--- config.mk ---
export PLATFORM = ihp-sg13g2
export DESIGN_NAME = ecg_sample_writer_flat
export DESIGN_NICKNAME = d
export VERILOG_FILES = /design/src/rtl/ecg_sample_writer_pkg.sv /design/src/rtl/ecg_sample_writer_if.sv /design/src/rtl/ecg_sample_writer_decimator.sv /design/src/rtl/ecg_sample_writer.sv /design/src/flat_wrapper.sv
export SDC_FILE = /design/constraint.sdc
export NUM_CORES = 1
export LEC_CHECK = 0
export ABC_AREA = 1
export BUFFER_PORTS_ARGS = -buffer_cell sg13g2_buf_2
export CORE_MARGIN = 20
export CORE_UTILIZATION = 30
export CTS_BUF_LIST = sg13g2_buf_8
export DETAILED_ROUTE_END_ITERATION = 7
export SYNTH_ARGS = -nofsm -noshare
export SYNTH_HDL_FRONTEND = slang
export SYNTH_SLANG_ARGS = --single-unit
--- constraint.sdc ---
create_clock -name clk -period 1.9 [get_ports clk]
set_input_delay 0.095 -clock clk [delete_from_list [all_inputs] [get_ports clk]]
set_output_delay 0.095 -clock clk [all_outputs]
set_load 0.01 [all_outputs]
--- src/rtl/ecg_sample_writer_pkg.sv ---
// ----------------------------------------------------------------------------
// ecg_sample_writer_pkg
// Shared definitions for the ECG trace-RAM writer:
//   - default widths for the ADC sample, the RAM address and the RAM word
//   - decimation counter / exponent widths
//   - writer FSM state encoding (IDLE=0, FILL=1, WRAP=2, HOLD=3)
//   - window_last(): index of the last sample in a 2^k window
// ----------------------------------------------------------------------------
package ecg_sample_writer_pkg;

    localparam int ADC_W_DEF   = 12;
    localparam int ADDR_W_DEF  = 10;
    localparam int DATA_W_DEF  = 10;
    localparam int K_W         = 3;   // decimation exponent width, k = 0..7
    localparam int DECIM_CNT_W = 7;   // counts up to 2^7 - 1

    typedef enum logic [1:0] {
        ST_IDLE = 2'd0,
        ST_FILL = 2'd1,
        ST_WRAP = 2'd2,
        ST_HOLD = 2'd3
    } wr_state_t;

    // Last counter value of a window of 2^k samples.
    function automatic logic [DECIM_CNT_W-1:0] window_last(input logic [K_W-1:0] k);
        logic [7:0] span;
        span = 8'd1 << k;
        return DECIM_CNT_W'(span - 8'd1);
    endfunction

endpackage

--- src/rtl/ecg_sample_writer_if.sv ---
// ----------------------------------------------------------------------------
// ecg_sample_writer_if
// RAM write-side bus of the ECG trace buffer plus the status the display
// reader needs to align its scan.
//   we          1       RAM write enable, one-cycle pulse
//   addr_in     ADDR_W  RAM write address
//   din         DATA_W  RAM write data
//   wr_ptr      ADDR_W  address of most recent completed write
//   full        1       buffer has wrapped at least once since leaving IDLE
//   frame_done  1       one-cycle pulse on the write to the last address
// Modports: master (writer drives), slave (RAM / display reader observes).
// ----------------------------------------------------------------------------
interface ecg_sample_writer_if
    import ecg_sample_writer_pkg::*;
#(
    parameter int ADDR_W = ADDR_W_DEF,
    parameter int DATA_W = DATA_W_DEF
);
    logic              we;
    logic [ADDR_W-1:0] addr_in;
    logic [DATA_W-1:0] din;
    logic [ADDR_W-1:0] wr_ptr;
    logic              full;
    logic              frame_done;

    modport master (output we, addr_in, din, wr_ptr, full, frame_done);
    modport slave  (input  we, addr_in, din, wr_ptr, full, frame_done);
endinterface

--- src/rtl/ecg_sample_writer_decimator.sv ---
// ----------------------------------------------------------------------------
// ecg_sample_writer_decimator
// Groups accepted ADC samples into windows of 2^k and flags the sample that
// closes each window. k is taken from decim_log2 on the first sample of a
// window and held for the rest of it.
// Build option: ECG_AVG_EN defined -> win_data is the window mean (sum >> k);
//               otherwise win_data is the closing sample (pure decimation).
// Ports:
//   clk, rst_n     clock, asynchronous active-low reset
//   clear          drops any partial window (and the accumulator)
//   sample_valid   sample strobe; ignored while clear is high
//   decim_log2     decimation exponent k
//   sample_data    unsigned ADC code
//   win_done       combinational: this sample closes a window
//   win_data       top DATA_W bits of the window result
// ----------------------------------------------------------------------------
module ecg_sample_writer_decimator
    import ecg_sample_writer_pkg::*;
#(
    parameter int ADC_W  = ADC_W_DEF,
    parameter int DATA_W = DATA_W_DEF
) (
    input  logic              clk,
    input  logic              rst_n,
    input  logic              clear,
    input  logic              sample_valid,
    input  logic [K_W-1:0]    decim_log2,
    input  logic [ADC_W-1:0]  sample_data,
    output logic              win_done,
    output logic [DATA_W-1:0] win_data
);

    logic [DECIM_CNT_W-1:0] cnt_reg;
    logic [K_W-1:0]         k_reg;
    logic [K_W-1:0]         k_eff;
    logic                   accept;
    logic [ADC_W-1:0]       mean;
    logic                   unused_mean_bits;

    assign accept   = sample_valid && !clear;
    // On the first sample of a window the live exponent applies; afterwards
    // the latched one, so mid-window changes only affect the next window.
    assign k_eff    = (cnt_reg == '0) ? decim_log2 : k_reg;
    assign win_done = accept && (cnt_reg == window_last(k_eff));

    always_ff @(posedge clk or negedge rst_n) begin
        if (!rst_n) begin
            cnt_reg <= '0;
            k_reg   <= '0;
        end else if (clear) begin
            cnt_reg <= '0;
        end else if (accept) begin
            if (cnt_reg == '0) begin
                k_reg <= decim_log2;
            end
            cnt_reg <= win_done ? '0 : cnt_reg + DECIM_CNT_W'(1);
        end
    end

`ifdef ECG_AVG_EN
    localparam int SUM_W = ADC_W + 7;

    logic [SUM_W-1:0] acc_reg;
    logic [SUM_W-1:0] sum_next;

    // The first sample of a window starts a fresh sum.
    assign sum_next = ((cnt_reg == '0) ? '0 : acc_reg) + SUM_W'(sample_data);
    assign mean     = ADC_W'(sum_next >> k_eff);

    always_ff @(posedge clk or negedge rst_n) begin
        if (!rst_n) begin
            acc_reg <= '0;
        end else if (clear) begin
            acc_reg <= '0;
        end else if (accept) begin
            acc_reg <= win_done ? '0 : sum_next;
        end
    end
`else
    assign mean = sample_data;
`endif

    // Truncate to the RAM word: keep the MSBs, drop the LSBs without rounding.
    assign win_data         = mean[ADC_W-1 -: DATA_W];
    assign unused_mean_bits = ^mean;

endmodule

--- src/rtl/ecg_sample_writer.sv ---
// ----------------------------------------------------------------------------
// ecg_sample_writer
// Upstream feeder of the ECG trace RAM. Accepts ADC samples, decimates by
// 2^k, scales to the RAM word and writes into a 2**ADDR_W circular buffer.
// Publishes the last written address and wrap status; freeze holds the
// buffer contents for a still display.
// Build option: ECG_AVG_EN (window averaging instead of pure decimation).
// Ports:
//   clk           system clock, rising edge
//   rst_n         asynchronous active-low reset
//   en            capture enable; low forces IDLE and clears address/full
//   freeze        level; high suspends writes (pointers held)
//   decim_log2    decimation exponent k (0..7), applied at window start
//   sample_valid  one-cycle strobe qualifying sample_data
//   sample_data   unsigned ADC code
//   wr            RAM write bus / status (ecg_sample_writer_if.master)
// ----------------------------------------------------------------------------
module ecg_sample_writer
    import ecg_sample_writer_pkg::*;
#(
    parameter int ADC_W  = ADC_W_DEF,
    parameter int ADDR_W = ADDR_W_DEF,
    parameter int DATA_W = DATA_W_DEF
) (
    input  logic             clk,
    input  logic             rst_n,
    input  logic             en,
    input  logic             freeze,
    input  logic [K_W-1:0]   decim_log2,
    input  logic             sample_valid,
    input  logic [ADC_W-1:0] sample_data,
    ecg_sample_writer_if.master wr
);

    localparam logic [ADDR_W-1:0] LAST_ADDR = {ADDR_W{1'b1}};

    wr_state_t         state_reg;
    logic              we_reg;
    logic [ADDR_W-1:0] addr_reg;       // address of the current/last write
    logic [ADDR_W-1:0] addr_next_reg;  // address the next write will use
    logic [DATA_W-1:0] din_reg;
    logic [ADDR_W-1:0] wr_ptr_reg;
    logic              full_reg;
    logic              frame_done_reg;

    logic              capturing;
    logic              win_done;
    logic [DATA_W-1:0] win_data;

    // Samples only count while actively filling; anything else discards the
    // partial window.
    assign capturing = en && !freeze && (state_reg == ST_FILL || state_reg == ST_WRAP);

    ecg_sample_writer_decimator #(
        .ADC_W  (ADC_W),
        .DATA_W (DATA_W)
    ) u_decim (
        .clk          (clk),
        .rst_n        (rst_n),
        .clear        (!capturing),
        .sample_valid (sample_valid),
        .decim_log2   (decim_log2),
        .sample_data  (sample_data),
        .win_done     (win_done),
        .win_data     (win_data)
    );

    always_ff @(posedge clk or negedge rst_n) begin
        if (!rst_n) begin
            state_reg      <= ST_IDLE;
            we_reg         <= 1'b0;
            addr_reg       <= '0;
            addr_next_reg  <= '0;
            din_reg        <= '0;
            wr_ptr_reg     <= '0;
            full_reg       <= 1'b0;
            frame_done_reg <= 1'b0;
        end else begin
            we_reg         <= 1'b0;
            frame_done_reg <= 1'b0;
            // wr_ptr follows once the write cycle has completed.
            if (we_reg) begin
                wr_ptr_reg <= addr_reg;
            end
            if (!en) begin
                state_reg     <= ST_IDLE;
                addr_reg      <= '0;
                addr_next_reg <= '0;
                full_reg      <= 1'b0;
            end else begin
                case (state_reg)
                    ST_IDLE: state_reg <= ST_FILL;
                    ST_FILL, ST_WRAP: begin
                        if (freeze) begin
                            state_reg <= ST_HOLD;
                        end else if (win_done) begin
                            we_reg        <= 1'b1;
                            addr_reg      <= addr_next_reg;
                            din_reg       <= win_data;
                            addr_next_reg <= addr_next_reg + ADDR_W'(1);
                            if (addr_next_reg == LAST_ADDR) begin
                                frame_done_reg <= 1'b1;
                                full_reg       <= 1'b1;
                                state_reg      <= ST_WRAP;
                            end
                        end
                    end
                    ST_HOLD: begin
                        if (!freeze) begin
                            state_reg <= full_reg ? ST_WRAP : ST_FILL;
                        end
                    end
                    default: state_reg <= ST_IDLE;
                endcase
            end
        end
    end

    assign wr.we         = we_reg;
    assign wr.addr_in    = addr_reg;
    assign wr.din        = din_reg;
    assign wr.wr_ptr     = wr_ptr_reg;
    assign wr.full       = full_reg;
    assign wr.frame_done = frame_done_reg;

endmodule

--- src/flat_wrapper.sv ---
// flat-port wrapper written by rule: the top's interface ports become plain ports
module ecg_sample_writer_flat import ecg_sample_writer_pkg::*;
#(
    parameter int ADC_W  = ADC_W_DEF,
    parameter int ADDR_W = ADDR_W_DEF,
    parameter int DATA_W = DATA_W_DEF
)
  (clk, rst_n, en, freeze, decim_log2, sample_valid, sample_data, wr_we, wr_addr_in, wr_din, wr_wr_ptr, wr_full, wr_frame_done);
  ecg_sample_writer_if #(.ADDR_W(ADDR_W), .DATA_W(DATA_W)) wr_i ();
  input  logic clk;
  input  logic rst_n;
  input  logic en;
  input  logic freeze;
  input  logic [K_W-1:0] decim_log2;
  input  logic sample_valid;
  input  logic [ADC_W-1:0] sample_data;
  output wire logic [$bits(wr_i.we)-1:0] wr_we;
  output wire logic [$bits(wr_i.addr_in)-1:0] wr_addr_in;
  output wire logic [$bits(wr_i.din)-1:0] wr_din;
  output wire logic [$bits(wr_i.wr_ptr)-1:0] wr_wr_ptr;
  output wire logic [$bits(wr_i.full)-1:0] wr_full;
  output wire logic [$bits(wr_i.frame_done)-1:0] wr_frame_done;
  assign wr_we = wr_i.we;
  assign wr_addr_in = wr_i.addr_in;
  assign wr_din = wr_i.din;
  assign wr_wr_ptr = wr_i.wr_ptr;
  assign wr_full = wr_i.full;
  assign wr_frame_done = wr_i.frame_done;
  ecg_sample_writer #(.ADC_W(ADC_W), .ADDR_W(ADDR_W), .DATA_W(DATA_W)) u_core (.clk(clk), .rst_n(rst_n), .en(en), .freeze(freeze), .decim_log2(decim_log2), .sample_valid(sample_valid), .sample_data(sample_data), .wr(wr_i));
endmodule
# == Yosys cells after proc, flatten, opt, wreduce, memory -nomap -nowiden ==
# Cells that the tools add are included.
# totals
out_inout_bits,33
input_bits,20
word_cells,75
register_bits,55
# op_classes
n_bitwise,1
n_shift,1
reduce_logical,14
n_addsub,3
n_mux,33
eq_ne,13
# op_table
op,n
$mux W10,8
$mux W7,3
$mux W1,14
$mux W2,6
$add A10 B1 Y10 const B,1
$eq A10 B10 Y1 const B,1
$reduce_and A4 Y1,2
$add A7 B1 Y7 const B,1
$eq A7 B7 Y1,1
$logic_not A7 Y1,1
$shl A1 B3 Y7 const A,1
$sub A7 B1 Y7 const B,1
$ne A2 B1 Y1 const B,3
$pmux W2 S3,1
$reduce_and A3 Y1,2
$eq A2 B2 Y1 const B,2
$logic_and A1 B1 Y1,4
$ne A2 B2 Y1 const B,2
$ne A4 B3 Y1 const B,1
$ne A4 B4 Y1 const B,1
$mux W3,1
$ne A3 B3 Y1 const B,1
$eq A2 B1 Y1 const B,1
$logic_not A2 Y1,1
other kinds (5),5

# == Longest topological paths before layout ==
# Gate-level depths: netlist of run 1.
# depth
word_depth,10
mapped_depth,15
ltp_nobuf,15

# == Cells and area by module ==
# A second synthesis of run 1 with hierarchy kept.
# unflattened
hier_cells,311
hier_area_um2,4900.7
# modules_own_cells
mod,instances,seq_area_each_um2,area_each_um2,cells_per_inst
ecg_sample_writer,1,2204.5,3414.7,172
ecg_sample_writer_decimator,1,489.9,1486.0,139

# == Least setup slack after synthesis of run 1 ==
# Ideal clock, no wire load.
# synth_path
kind,reg2reg
start,reg u_core.state_reg[1]
end,"reg u_core.din_reg[0], in the netlist u_core.wr.din[0]"
arrival_time_ns,1.247
path_slack_ns,0.535
stages_incl_launch_ff,13
period_less_slack_ns,1.365
setup_time_ns,0.118
t_required_ns,1.782
n_path_buf,2
cell_sequence,dfrbpq_1 -> xnor2_1 -> nor3_2 -> nand2_2 -> nor2b_2 -> nand2_1 -> nor2_1 -> nand2_1 -> nor2_2 -> nand2_2 -> buf_8 -> buf_16 -> mux2_1
# synth_via
elab_chain_cells,6
word_cells_on_any_way,8
classes_between,eq/ne (2); reduce/logical (6)
# synth_rtl
item,line_no,text
start: declaration,ecg_sample_writer.sv:37,wr_state_t state_reg;
start signal: assignment,ecg_sample_writer.sv:110,state_reg <= full_reg ? ST_WRAP : ST_FILL;
$eq A2 B1 Y1 / $eq A2 B2 Y1 (equally long branches),"ecg_sample_writer.sv:52, ecg_sample_writer.sv:91",
$logic_or A1 B1 Y1,ecg_sample_writer.sv:52,assign capturing = en && !freeze && (state_reg == ST_FILL || state_reg == ST_WRAP);
$logic_and A1 B1 Y1,ecg_sample_writer.sv:52,
$logic_and A1 B1 Y1,ecg_sample_writer_decimator.sv:40,assign accept = sample_valid && !clear;
$logic_and A1 B1 Y1,ecg_sample_writer_decimator.sv:44,assign win_done = accept && (cnt_reg == window_last(k_eff));
$reduce_and A4 Y1 (no source line) (*),n/a,
end signal: assignment,ecg_sample_writer.sv:99,din_reg <= win_data;
end: declaration,ecg_sample_writer.sv:41,logic [DATA_W-1:0] din_reg;
# Mark *: on every way between the ends. The rest lies on a longest branch, timed or not.
# A chain may end at the register's enable or synchronous reset.

# == Final worst setup path of run 1 ==
# layout_path
start,reg u_core.u_decim.cnt_reg[6]
end,"reg u_core.din_reg[0], in the netlist u_core.wr.din[0]"
# layout_via
elab_chain_cells,7
# layout_rtl
item,line_no,text
start: declaration,ecg_sample_writer_decimator.sv:33,logic [DECIM_CNT_W-1:0] cnt_reg;
start signal: assignment,ecg_sample_writer_decimator.sv:56,cnt_reg <= win_done ? '0 : cnt_reg + DECIM_CNT_W'(1);
$logic_not A7 Y1,ecg_sample_writer_decimator.sv:43,assign k_eff = (cnt_reg == '0) ? decim_log2 : k_reg;
$mux W3,n/a,
$shl A1 B3 Y7,ecg_sample_writer_pkg.sv:27,span = 8'd1 << k;
$sub A7 B1 Y7,ecg_sample_writer_pkg.sv:28,return DECIM_CNT_W'(span - 8'd1);
$eq A7 B7 Y1 (*),ecg_sample_writer_decimator.sv:44,
$logic_and A1 B1 Y1 (*),ecg_sample_writer_decimator.sv:44,
$reduce_and A4 Y1 (no source line) (*),n/a,
# Marked as above.

==> results.json, run 1 <==
{
  "slew_headroom_pct": 90.32,
  "r2r_end": "u_core.wr.din[0]$_DFFE_PN0P_",
  "multi_input_area_um2": 1745,
  "drive_above_1_share_pct": 22.42,
  "grt_first_pass_wirelength_mm": 13.01,
  "syn_area_per_cell_um2": 17.80,
  "min_to": "u_core.wr.din[3]$_DFFE_PN0P_",
  "path_max_fanout": 8,
  "nets": 360,
  "crit_path_top_delay_cell": "dfrbpq_1",
  "reg2regPathDepth": 10,
  "yosysSeqAreaShare_pct": 56.68,
  "hold_buffers": 0,
  "firstDrtPassIters": 4,
  "wl_per_cell_um": 23.62,
  "postCtsSetupBuffers": 0,
  "numCtsBuffers": 9,
  "synth_area_um2": 4754,
  "end_kind": "flop",
  "synth_top_cells_by_area": "dfrbpq_1, mux2_1, nand2_1",
  "startpoint": "u_core.u_decim.cnt_reg[6]$_DFFE_PN0P_",
  "r2r-start": "u_core.u_decim.cnt_reg[6]$_DFFE_PN0P_",
  "antenna_left": 0,
  "initialDrtViolationCount": 63,
  "slowest_delay_ns": 0.22,
  "drt-vias-per-instance": 5.770,
  "leakage_uw": 0.6282,
  "hpwl_mm": 6.399,
  "num_antenna_cells": 0,
  "routed_wl_mm": 8.007,
  "die_w_um": 165.9,
  "setup_viol": 0,
  "synthesis.nets": 287,
  "antenna_found_initial": 0,
  "vias": 1956,
  "metal3_length_mm": 3.753,
  "max_freq_mhz": 604.6,
  "cts_resized": 0,
  "die_y_um": 165.9,
  "grt_overflow": 0,
  "cp-start-kind": "flop",
  "drv_cap": 0,
  "clock_sinks": 55,
  "critical_path_arrival_ns": 1.71,
  "finalSetupTns_ns": 0,
  "grt_usage_pct": 4.093,
  "fin_worst_skew_ns": 0.003268,
  "clock_tree.root_cell": "buf_8",
  "core_um2": 15150,
  "drv_fanout": 0,
  "yosysUniqueCellTypes": 27,
  "grt_max_degree": 9,
  "path_buf_inv": 1,
  "status": "completed",
  "required_ns": 1.96,
  "drc": 0,
  "hold_viol": 0,
  "wl_metal2_mm": 4.190,
  "die_area_um2": 27520,
  "initial_utilization_pct": 31.37,
  "ys_warn_count": 1,
  "syn_to_final_growth_pct": 13.97,
  "htreeDepth": 3,
  "worst_pin_slew_ns": 0.2427,
  "max-vdd-ir-drop_uv": 11920,
  "clock_path_buffers": 2,
  "critPathTopFamily": "simple AND/OR/NAND/NOR gates",
  "pin_count": 53,
  "rsz0062_at_grt": "false",
  "ys_ff_latch": 55,
  "rows": 32,
  "grt_pass1_vias": 2128,
  "hp-class": "in -> reg",
  "synthCells": 267,
  "synthFlopType": "dfrbpq_1",
  "clk_pin_slew_ns": 0.03,
  "n_tap_cell": 0,
  "crit_type": "reg -> reg",
  "finalCritPeriodShare_pct": 87.05,
  "netlist.area_leader.share_pct": 56.68,
  "cp_cell_sequence": "nor2_1 -> nand2_2 -> o21ai_1 -> and2_1 -> nand2_1 -> nand3_1 -> nand2_1 -> nand2_2 -> buf_1 -> mux2_1",
  "seqCellArea_um2": 2694,
  "min_path_cells": 2,
  "numPortBuffers": 50,
  "r2r_setup_slack_ns": 0.25,
  "fill_cells": 996,
  "final.min_clock_period_ns": 1.654,
  "fin_util_pct": 35.75,
  "synth_top_cell_by_area": "dfrbpq_1",
  "dr_wl_metal4_um": 63,
  "power_density_nw_per_um2": 528.7,
  "maxSlewViolCount": 0,
  "clk_latency_ns": 0.18,
  "holdCritStartpoint": "sample_data[5]",
  "cts_tree": "built",
  "place.gp.congestion": 0.5270
}
## stage by stage
stage	setup WS [ns]	cells	hold WS, ns	instance area, µm²	total power, µW
after floorplan	0.5349	267	0.1920	4754	2122
after global placement	0.2631	329	0.2850	5200	2258
after detailed placement	0.2487	329	0.2889	5200	2270
after CTS	0.2375	339	0.1013	5418	2890
after global routing	0.01727	339	0.09649	5418	2988
final	0.2460	339	0.1109	5418	2865
## layout make-up
| cell class | instances | share of cell area, % |
|---|---|---|
| Sequential cell | 55 | 49.73 |
| Timing Repair Buffer | 69 | 10.92 |
| Multi-Input combinational cell | 177 | 32.22 |
| Clock inverter | 1 | 0.1005 |
| Inverter | 28 | 3.115 |
| Clock buffer | 9 | 3.918 |
## routing by layer
metal	track usage, %	share of wire (%)	up-vias
Metal1	-	-	1071
Metal2	9.760	52	869
Metal3	6.923	47	16
Metal4	0	0.79	0
Metal5	0	0	-
## where the power goes
group | internal (µW) | total [µW] | switching, µW
sequential | 1750 | 1800 | 47.6
combinational | 189 | 454 | 265
clock | 350 | 614 | 263
## cell usage after synthesis, types with 3 or more instances
master / number
xnor2_1: 5
nor2b_1: 5
buf_8: 3
inv_1: 25
nor2_1: 30
nand2_2: 6
o21ai_1: 18
nand3_1: 20
nand2_1: 34
mux2_1: 20
a21oi_1: 18
nor2_2: 4
nor3_1: 7
dfrbpq_1: 55
## placed cells by master (no fill, tap or decap), types with 2 or more instances in the layout
| master | instances |
|---|---|
| nor2_2 | 4 |
| nand2_2 | 6 |
| inv_2 | 2 |
| inv_1 | 26 |
| mux2_1 | 20 |
| nor2_1 | 30 |
| nor3_1 | 7 |
| a21oi_1 | 18 |
| nand3_1 | 20 |
| nor2b_1 | 5 |
| buf_1 | 19 |
| buf_2 | 50 |
| xnor2_1 | 5 |
| dfrbpq_1 | 55 |
| buf_8 | 9 |
| nand4_1 | 2 |
| nor2b_2 | 2 |
| o21ai_1 | 18 |
| nand2_1 | 34 |
## worst reg2reg max path, stage by stage, from the launching register on
cell	delay, ns
dfrbpq_1	0.22
nor2_1	0.09
nand2_2	0.11
o21ai_1	0.22
and2_1	0.17
nand2_1	0.06
nand3_1	0.05
nand2_1	0.10
nand2_2	0.12
buf_1	0.20
mux2_1	0.20
## kinds of logic after synthesis
family | Yosys count | synth area share (%)
XOR/XNOR | 5 | 1.527
AO/OA/AOI/OAI | 36 | 6.870
buffers and inverters | 35 | 6.603
flip-flops | 55 | 56.68
multiplexers | 20 | 7.634
AND/OR/NAND/NOR | 116 | 20.69
## worst max path at each step
stage | to | slack (ns) | cells past startpoint
after global routing | u_core.state_reg[0]$_DFFE_PN0P_ | 0.02 | 13
after global placement | u_core.wr.din[1]$_DFFE_PN0P_ | 0.26 | 10
final | u_core.wr.din[0]$_DFFE_PN0P_ | 0.25 | 10
after detailed placement | u_core.wr.din[0]$_DFFE_PN0P_ | 0.25 | 10
after floorplan | u_core.wr.din[0]$_DFFE_PN0P_ | 0.53 | 12
after CTS | u_core.wr.din[0]$_DFFE_PN0P_ | 0.24 | 10
No activity file was read; power rests on OpenSTA's default activity.
==> run 2: changes to the inputs <==
Settings changed: ABC_AREA 1 to default, CORE_UTILIZATION 30 to 57, PLACE_DENSITY from default to 0.83, TNS_END_PERCENT from default to 20.
==> run 2 against run 1 <==
Against the previous run:
- routed wire length decreased by 2.0%
- register-to-register slack got worse by 0.02 ns
- critical path depth decreased by 2
- global-route usage increased by 2.2 points
- fmax decreased by 0.94%
- flip-flop and latch count unchanged
- hold slack got worse by 0.018 ns
- total power decreased by 18%
- synthesized cell count decreased by 9.4%
- sequential share of layout area decreased by 1.4 points
- critical endpoint is now u_core.wr.addr_in[5]$_DFFE_PN0P_
==> results.json, run 2 <==
{
  "power_density_nw_per_um2": 422.9,
  "clk_pin_slew_ns": 0.03,
  "ys_warn_count": 1,
  "numCtsBuffers": 9,
  "critical_path_arrival_ns": 1.72,
  "metal3_length_mm": 3.367,
  "fin_area_um2": 5574,
  "pin_count": 53,
  "nets": 331,
  "clock_sinks": 55,
  "hold_viol": 0,
  "drv_fanout": 0,
  "vias": 1901,
  "rows": 23,
  "die_y_um": 133.0,
  "max_freq_mhz": 598.9,
  "post-place-ws_ns": 0.2423,
  "grt_pass1_vias": 2021,
  "max-vdd-ir-drop_uv": 2558,
  "yosys-top-cells-count": "dfrbpq_1, mux2_1, nor2_1, and2_1, inv_1",
  "synthCells": 242,
  "core_um2": 8054,
  "grt_max_degree": 9,
  "firstDrtPassIters": 4,
  "synthFlopType": "dfrbpq_1",
  "setup_viol": 0,
  "finalSetupTns_ns": 0,
  "cts_resized": 0,
  "wl_per_cell_um": 25.31,
  "fin_worst_skew_ns": 0.002375,
  "antenna_left": 0,
  "layout_commonest_cell": "dfrbpq_1",
  "synth_top_cells_by_area": "dfrbpq_1, mux2_1, nor2_1",
  "drv_cap": 0,
  "rsz0062_at_grt": "false",
  "maxSlewViolCount": 0,
  "num_antenna_cells": 0,
  "slew_headroom_pct": 86.02,
  "hpwl_mm": 6.136,
  "synth_area_um2": 4926,
  "die_w_um": 133.0,
  "hp-class": "in -> reg",
  "post_dp_cell_area_um2": 5356,
  "routed_wl_mm": 7.847,
  "yosysUniqueCellTypes": 31,
  "drive_above_1_share_pct": 23.23,
  "yosysMostFrequentCell": "dfrbpq_1",
  "postCtsSetupBuffers": 0,
  "required_ns": 1.95,
  "initial_utilization_pct": 61.16,
  "place.gp.congestion": 0.5079,
  "path_max_fanout": 8,
  "clk_latency_ns": 0.17,
  "htreeDepth": 3,
  "leakage_uw": 0.1926,
  "status": "completed",
  "grt_first_pass_wirelength_mm": 12.59,
  "die_area_um2": 17680,
  "n_tap_cell": 0,
  "cts_tree": "built",
  "yosysSeqAreaShare_pct": 54.70,
  "drc": 0,
  "wl_metal2_mm": 4.387,
  "crit_type": "reg -> reg",
  "syn_to_final_growth_pct": 13.15,
  "initialDrtViolationCount": 72,
  "final.min_clock_period_ns": 1.670,
  "synth_top_cell_by_area": "dfrbpq_1",
  "end_kind": "flop",
  "clock_path_buffers": 2,
  "dr_wl_metal4_um": 92,
  "ys_ff_latch": 55,
  "synthesis.nets": 262,
  "grt_usage_pct": 6.307,
  "antenna_found_initial": 0,
  "finalCritPeriodShare_pct": 87.88,
  "cp-start-kind": "flop",
  "numPortBuffers": 50,
  "drt-vias-per-instance": 6.132,
  "worst_slack_ns": 0.2303,
  "grt_overflow": 0,
  "netlist.area_leader.share_pct": 54.70,
  "syn_area_per_cell_um2": 20.36,
  "layout_common_cells": "dfrbpq_1, buf_2, mux2_1, nor2_1, and2_1",
  "worst_pin_slew_ns": 0.3506,
  "hold_buffers": 0,
  "clock_tree.root_cell": "buf_8"
}
run 2: cell types whose count changed in the layout (fill, tap and decap cells not counted), moves of 6 or more:
cell	previous run	this run
a21oi_1	18	2
and2_1	1	17
inv_1	26	13
mux2_1	20	38
nand2_1	34	11
nand2_2	6	0
nand3_1	20	10
nor2_1	30	24
o21ai_1	18	11
run 2: per-stage QoR:
step	hold WS, ns	cells	utilization (%)	power [µW]
2_1_floorplan	0.1906	242	-	1717
3_3_place_gp	0.2695	300	66.50	1767
3_5_place_dp	0.2710	300	66.50	1772
4_1_cts	0.08604	310	69.20	2374
5_1_grt	0.09908	310	69.20	2422
6_report	0.09321	310	69.20	2357
run 2: layout make-up:
cell class	count	area, µm²
Timing Repair Buffer	69	613.3
Sequential cell	55	2694
Inverter	12	65.32
Multi-Input combinational cell	164	1983
Fill cell	352	2480
Clock buffer	9	212.3
Clock inverter	1	5.443
run 2: final timing paths:
| kind | to | startpoint | cells after the start | slack (ns) |
|---|---|---|---|---|
| hold / removal | u_core.u_decim.k_reg[0]$_DFFE_PN0P_ | decim_log2[0] | 3 | 0.09 |
| hold reg to reg | u_core.wr.din[7]$_DFFE_PN0P_ | u_core.wr.din[7]$_DFFE_PN0P_ | 1 | 0.32 |
| setup / recovery | u_core.wr.addr_in[5]$_DFFE_PN0P_ | u_core.u_decim.cnt_reg[2]$_DFFE_PN0P_ | 8 | 0.23 |
| min in group asynchronous | u_core.state_reg[0]$_DFFE_PN0P_ | rst_n | 1 | 0.14 |
| max in group asynchronous | u_core.wr.din[3]$_DFFE_PN0P_ | rst_n | 3 | 1.27 |
| setup reg to reg | u_core.wr.addr_in[5]$_DFFE_PN0P_ | u_core.u_decim.cnt_reg[2]$_DFFE_PN0P_ | 8 | 0.23 |
run 2: where the power goes:
part	internal, µW	switching (µW)
clock	350	250
combinational	54.6	65.2
sequential	1610	23.9
total	2020	339
run 2: cells by family after synthesis:
group	count (synthesis)	share of synthesized area [%]
mux	41	15.21
flops	55	54.70
simple gates	94	18.20
xor+xnor	7	2.063
compound gates	22	4.787
buf+inv	23	5.046
run 2: critical path: stages (launching register included):
cell      delay [ns]
dfrbpq_1        0.26
or3_2           0.22
a221oi_1        0.20
o21ai_1         0.10
a21o_1          0.21
nor2_2          0.11
buf_8           0.11
buf_2           0.14
mux2_1          0.19
run 2: metal layers:
metal   GRT usage (%)  vias up  part of all wire (%)
Metal1              -     1023                     -
Metal4              0        0                   1.2
Metal2          16.34      860                    56
Metal5              0        -                     0
Metal3          9.725       18                    43
==> run 3: changes to the inputs <==
Settings changed: CORE_ASPECT_RATIO from default to 1.2, REMOVE_ABC_BUFFERS from default to 1.
==> run 3 against run 2 <==
Against the previous run:
- total power is 0.29% higher
- worst setup slack got worse by 0.041 ns
- global-route usage increased by 0.27 points
- largest power group unchanged
==> results.json, run 3 (synthesized netlist as in run 2, its figures left out) <==
{
  "r2r_end": "u_core.addr_next_reg[5]$_DFFE_PN0P_",
  "rsz0062_at_grt": "false",
  "hold_buffers": 0,
  "clock_sinks": 55,
  "required_ns": 1.95,
  "drt-vias-per-instance": 6.210,
  "final-instance-count-excl-fill": 314,
  "swShare_pct": 14.59,
  "rows": 26,
  "post_dp_cell_area_um2": 5372,
  "drv_cap": 0,
  "status": "completed",
  "fin_util_pct": 67.33,
  "critPathTopFamily": "simple AND/OR/NAND/NOR gates",
  "cts_resized": 0,
  "fin_area_um2": 5590,
  "initial_utilization_pct": 59.33,
  "clk_latency_ns": 0.17,
  "placed_cells": 304,
  "fill_cells": 394,
  "postCtsSetupBuffers": 0,
  "cts_tree": "built",
  "power_uw": 2364,
  "cp-start-kind": "flop",
  "antenna_found_initial": 0,
  "hold_viol": 0,
  "clock_path_buffers": 2,
  "layout_commonest_cell": "dfrbpq_1",
  "setup_viol": 0,
  "startpoint": "u_core.u_decim.cnt_reg[4]$_DFFE_PN0P_",
  "grt_first_pass_wirelength_mm": 12.99,
  "die_y_um": 141.8,
  "place.gp.congestion": 0.5222,
  "reg2regPathDepth": 8,
  "max-vdd-ir-drop_uv": 4496,
  "leakage_uw": 0.2035,
  "syn_to_final_growth_pct": 13.48,
  "nets": 335,
  "grt_max_degree": 9,
  "firstDrtPassIters": 4,
  "r2r-start": "u_core.u_decim.cnt_reg[4]$_DFFE_PN0P_",
  "clock_power_share_pct": 25.6,
  "num_antenna_cells": 0,
  "multi_input_area_um2": 1983,
  "clk_pin_slew_ns": 0.03,
  "core_um2": 8303,
  "path_buf_inv": 2,
  "maxSlewViolCount": 0,
  "numPortBuffers": 50,
  "finalCritPeriodShare_pct": 90.05,
  "hpwl_mm": 6.306,
  "worst_pin_slew_ns": 0.3146,
  "initialDrtViolationCount": 126,
  "p_switching_uw": 344.9,
  "crit_type": "reg -> reg",
  "max_freq_mhz": 584.5,
  "layout_common_cells": "dfrbpq_1, buf_2, mux2_1, nor2_1, buf_1",
  "seqPwrFrac_pct": 69.2,
  "crit_path_top_delay_cell": "or4_1",
  "wl_per_cell_um": 25.69,
  "worstSetupPathDepth": 8,
  "numCtsBuffers": 9,
  "pin_count": 53,
  "grt_pass1_vias": 1995,
  "clock_tree.root_cell": "buf_8",
  "seqCellArea_um2": 2694,
  "p_int_uw": 2019,
  "slowest_delay_ns": 0.28,
  "grt_overflow": 0,
  "drive_above_1_share_pct": 22.29,
  "power_density_nw_per_um2": 422.9,
  "critical_path_arrival_ns": 1.77,
  "die_area_um2": 17710,
  "r2r_setup_slack_ns": 0.19,
  "end_kind": "flop",
  "critPathCapture": "u_core.addr_next_reg[5]$_DFFE_PN0P_",
  "drv_fanout": 0,
  "finalSetupTns_ns": 0,
  "path_max_fanout": 7,
  "combPwrFrac_pct": 5.2,
  "routed_wl_mm": 8.068,
  "die_w_um": 124.9,
  "hp-class": "in -> reg",
  "path_common_cell": "buf_1",
  "n_tap_cell": 0,
  "antenna_left": 0,
  "grt_usage_pct": 6.578,
  "htreeDepth": 3,
  "drc": 0,
  "slew_headroom_pct": 87.45,
  "vias": 1950,
  "final.min_clock_period_ns": 1.711,
  "fin_worst_skew_ns": 0.003974,
  "cp_cell_sequence": "or4_1 -> o21ai_1 -> a21o_1 -> a22oi_1 -> buf_1 -> buf_1 -> nor4_2 -> mux2_1"
}
-- run 3: cell count changes in the layout (fill, tap and decap cells not counted) --
cell	previous run	this run
buf_1	15	21
buf_8	10	9
buf_4	0	1
buf_2	53	51
-- run 3: layout make-up --
| cell class | instances | area share, % |
|---|---|---|
| Clock buffer | 9 | 3.797 |
| Multi-Input combinational cell | 164 | 35.48 |
| Timing Repair Buffer | 73 | 11.26 |
| Sequential cell | 55 | 48.20 |
| Clock inverter | 1 | 0.09737 |
| Inverter | 12 | 1.168 |
-- run 3: worst reg2reg max path: stages, from the launching register on --
cell and delay, ns:
dfrbpq_1 0.24, or4_1 0.28, o21ai_1 0.14, a21o_1 0.13
a22oi_1 0.10, buf_1 0.17, buf_1 0.17, nor4_2 0.18
mux2_1 0.19
-- run 3: worst min-delay path by stage --
stage / slack, ns / endpoint / cells after the start / start
2_1_floorplan: 0.19 / u_core.addr_next_reg[0]$_DFFE_PN0P_ / 0 / rst_n
3_3_place_gp: 0.26 / u_core.u_decim.k_reg[0]$_DFFE_PN0P_ / 3 / decim_log2[0]
3_5_place_dp: 0.27 / u_core.u_decim.k_reg[0]$_DFFE_PN0P_ / 3 / decim_log2[0]
4_1_cts: 0.08 / u_core.u_decim.k_reg[0]$_DFFE_PN0P_ / 3 / decim_log2[0]
5_1_grt: 0.1 / u_core.wr.din[5]$_DFFE_PN0P_ / 2 / sample_data[7]
6_report: 0.09 / u_core.u_decim.k_reg[0]$_DFFE_PN0P_ / 3 / decim_log2[0]
-- run 3: routing by layer --
| layer | track usage [%] | vias to the layer above | routed length, µm |
|---|---|---|---|
| Metal3 | 9.273 | 32 | 3196 |
| Metal5 | 0 | - | 0 |
| Metal4 | 0.1902 | 0 | 187 |
| Metal1 | - | 1034 | - |
| Metal2 | 18.12 | 884 | 4684 |
-- run 3: stage by stage --
step	hold slack (ns)	setup WS (ns)
final	0.09311	0.1891
after CTS	0.08331	0.2075
after global routing	0.09765	0.07507
after floorplan	0.1861	0.09008
after detailed placement	0.2699	0.2360
after global placement	0.2628	0.2503
-- run 3: power by group through the flow --
stage	Clock, µW	Combinational, µW	Sequential, µW
6_report	605	122	1640
4_1_cts	618	122	1640
5_1_grt	654	136	1640
3_3_place_gp	0	118	1650
2_1_floorplan	0	56.8	1650
3_5_place_dp	0	121	1650
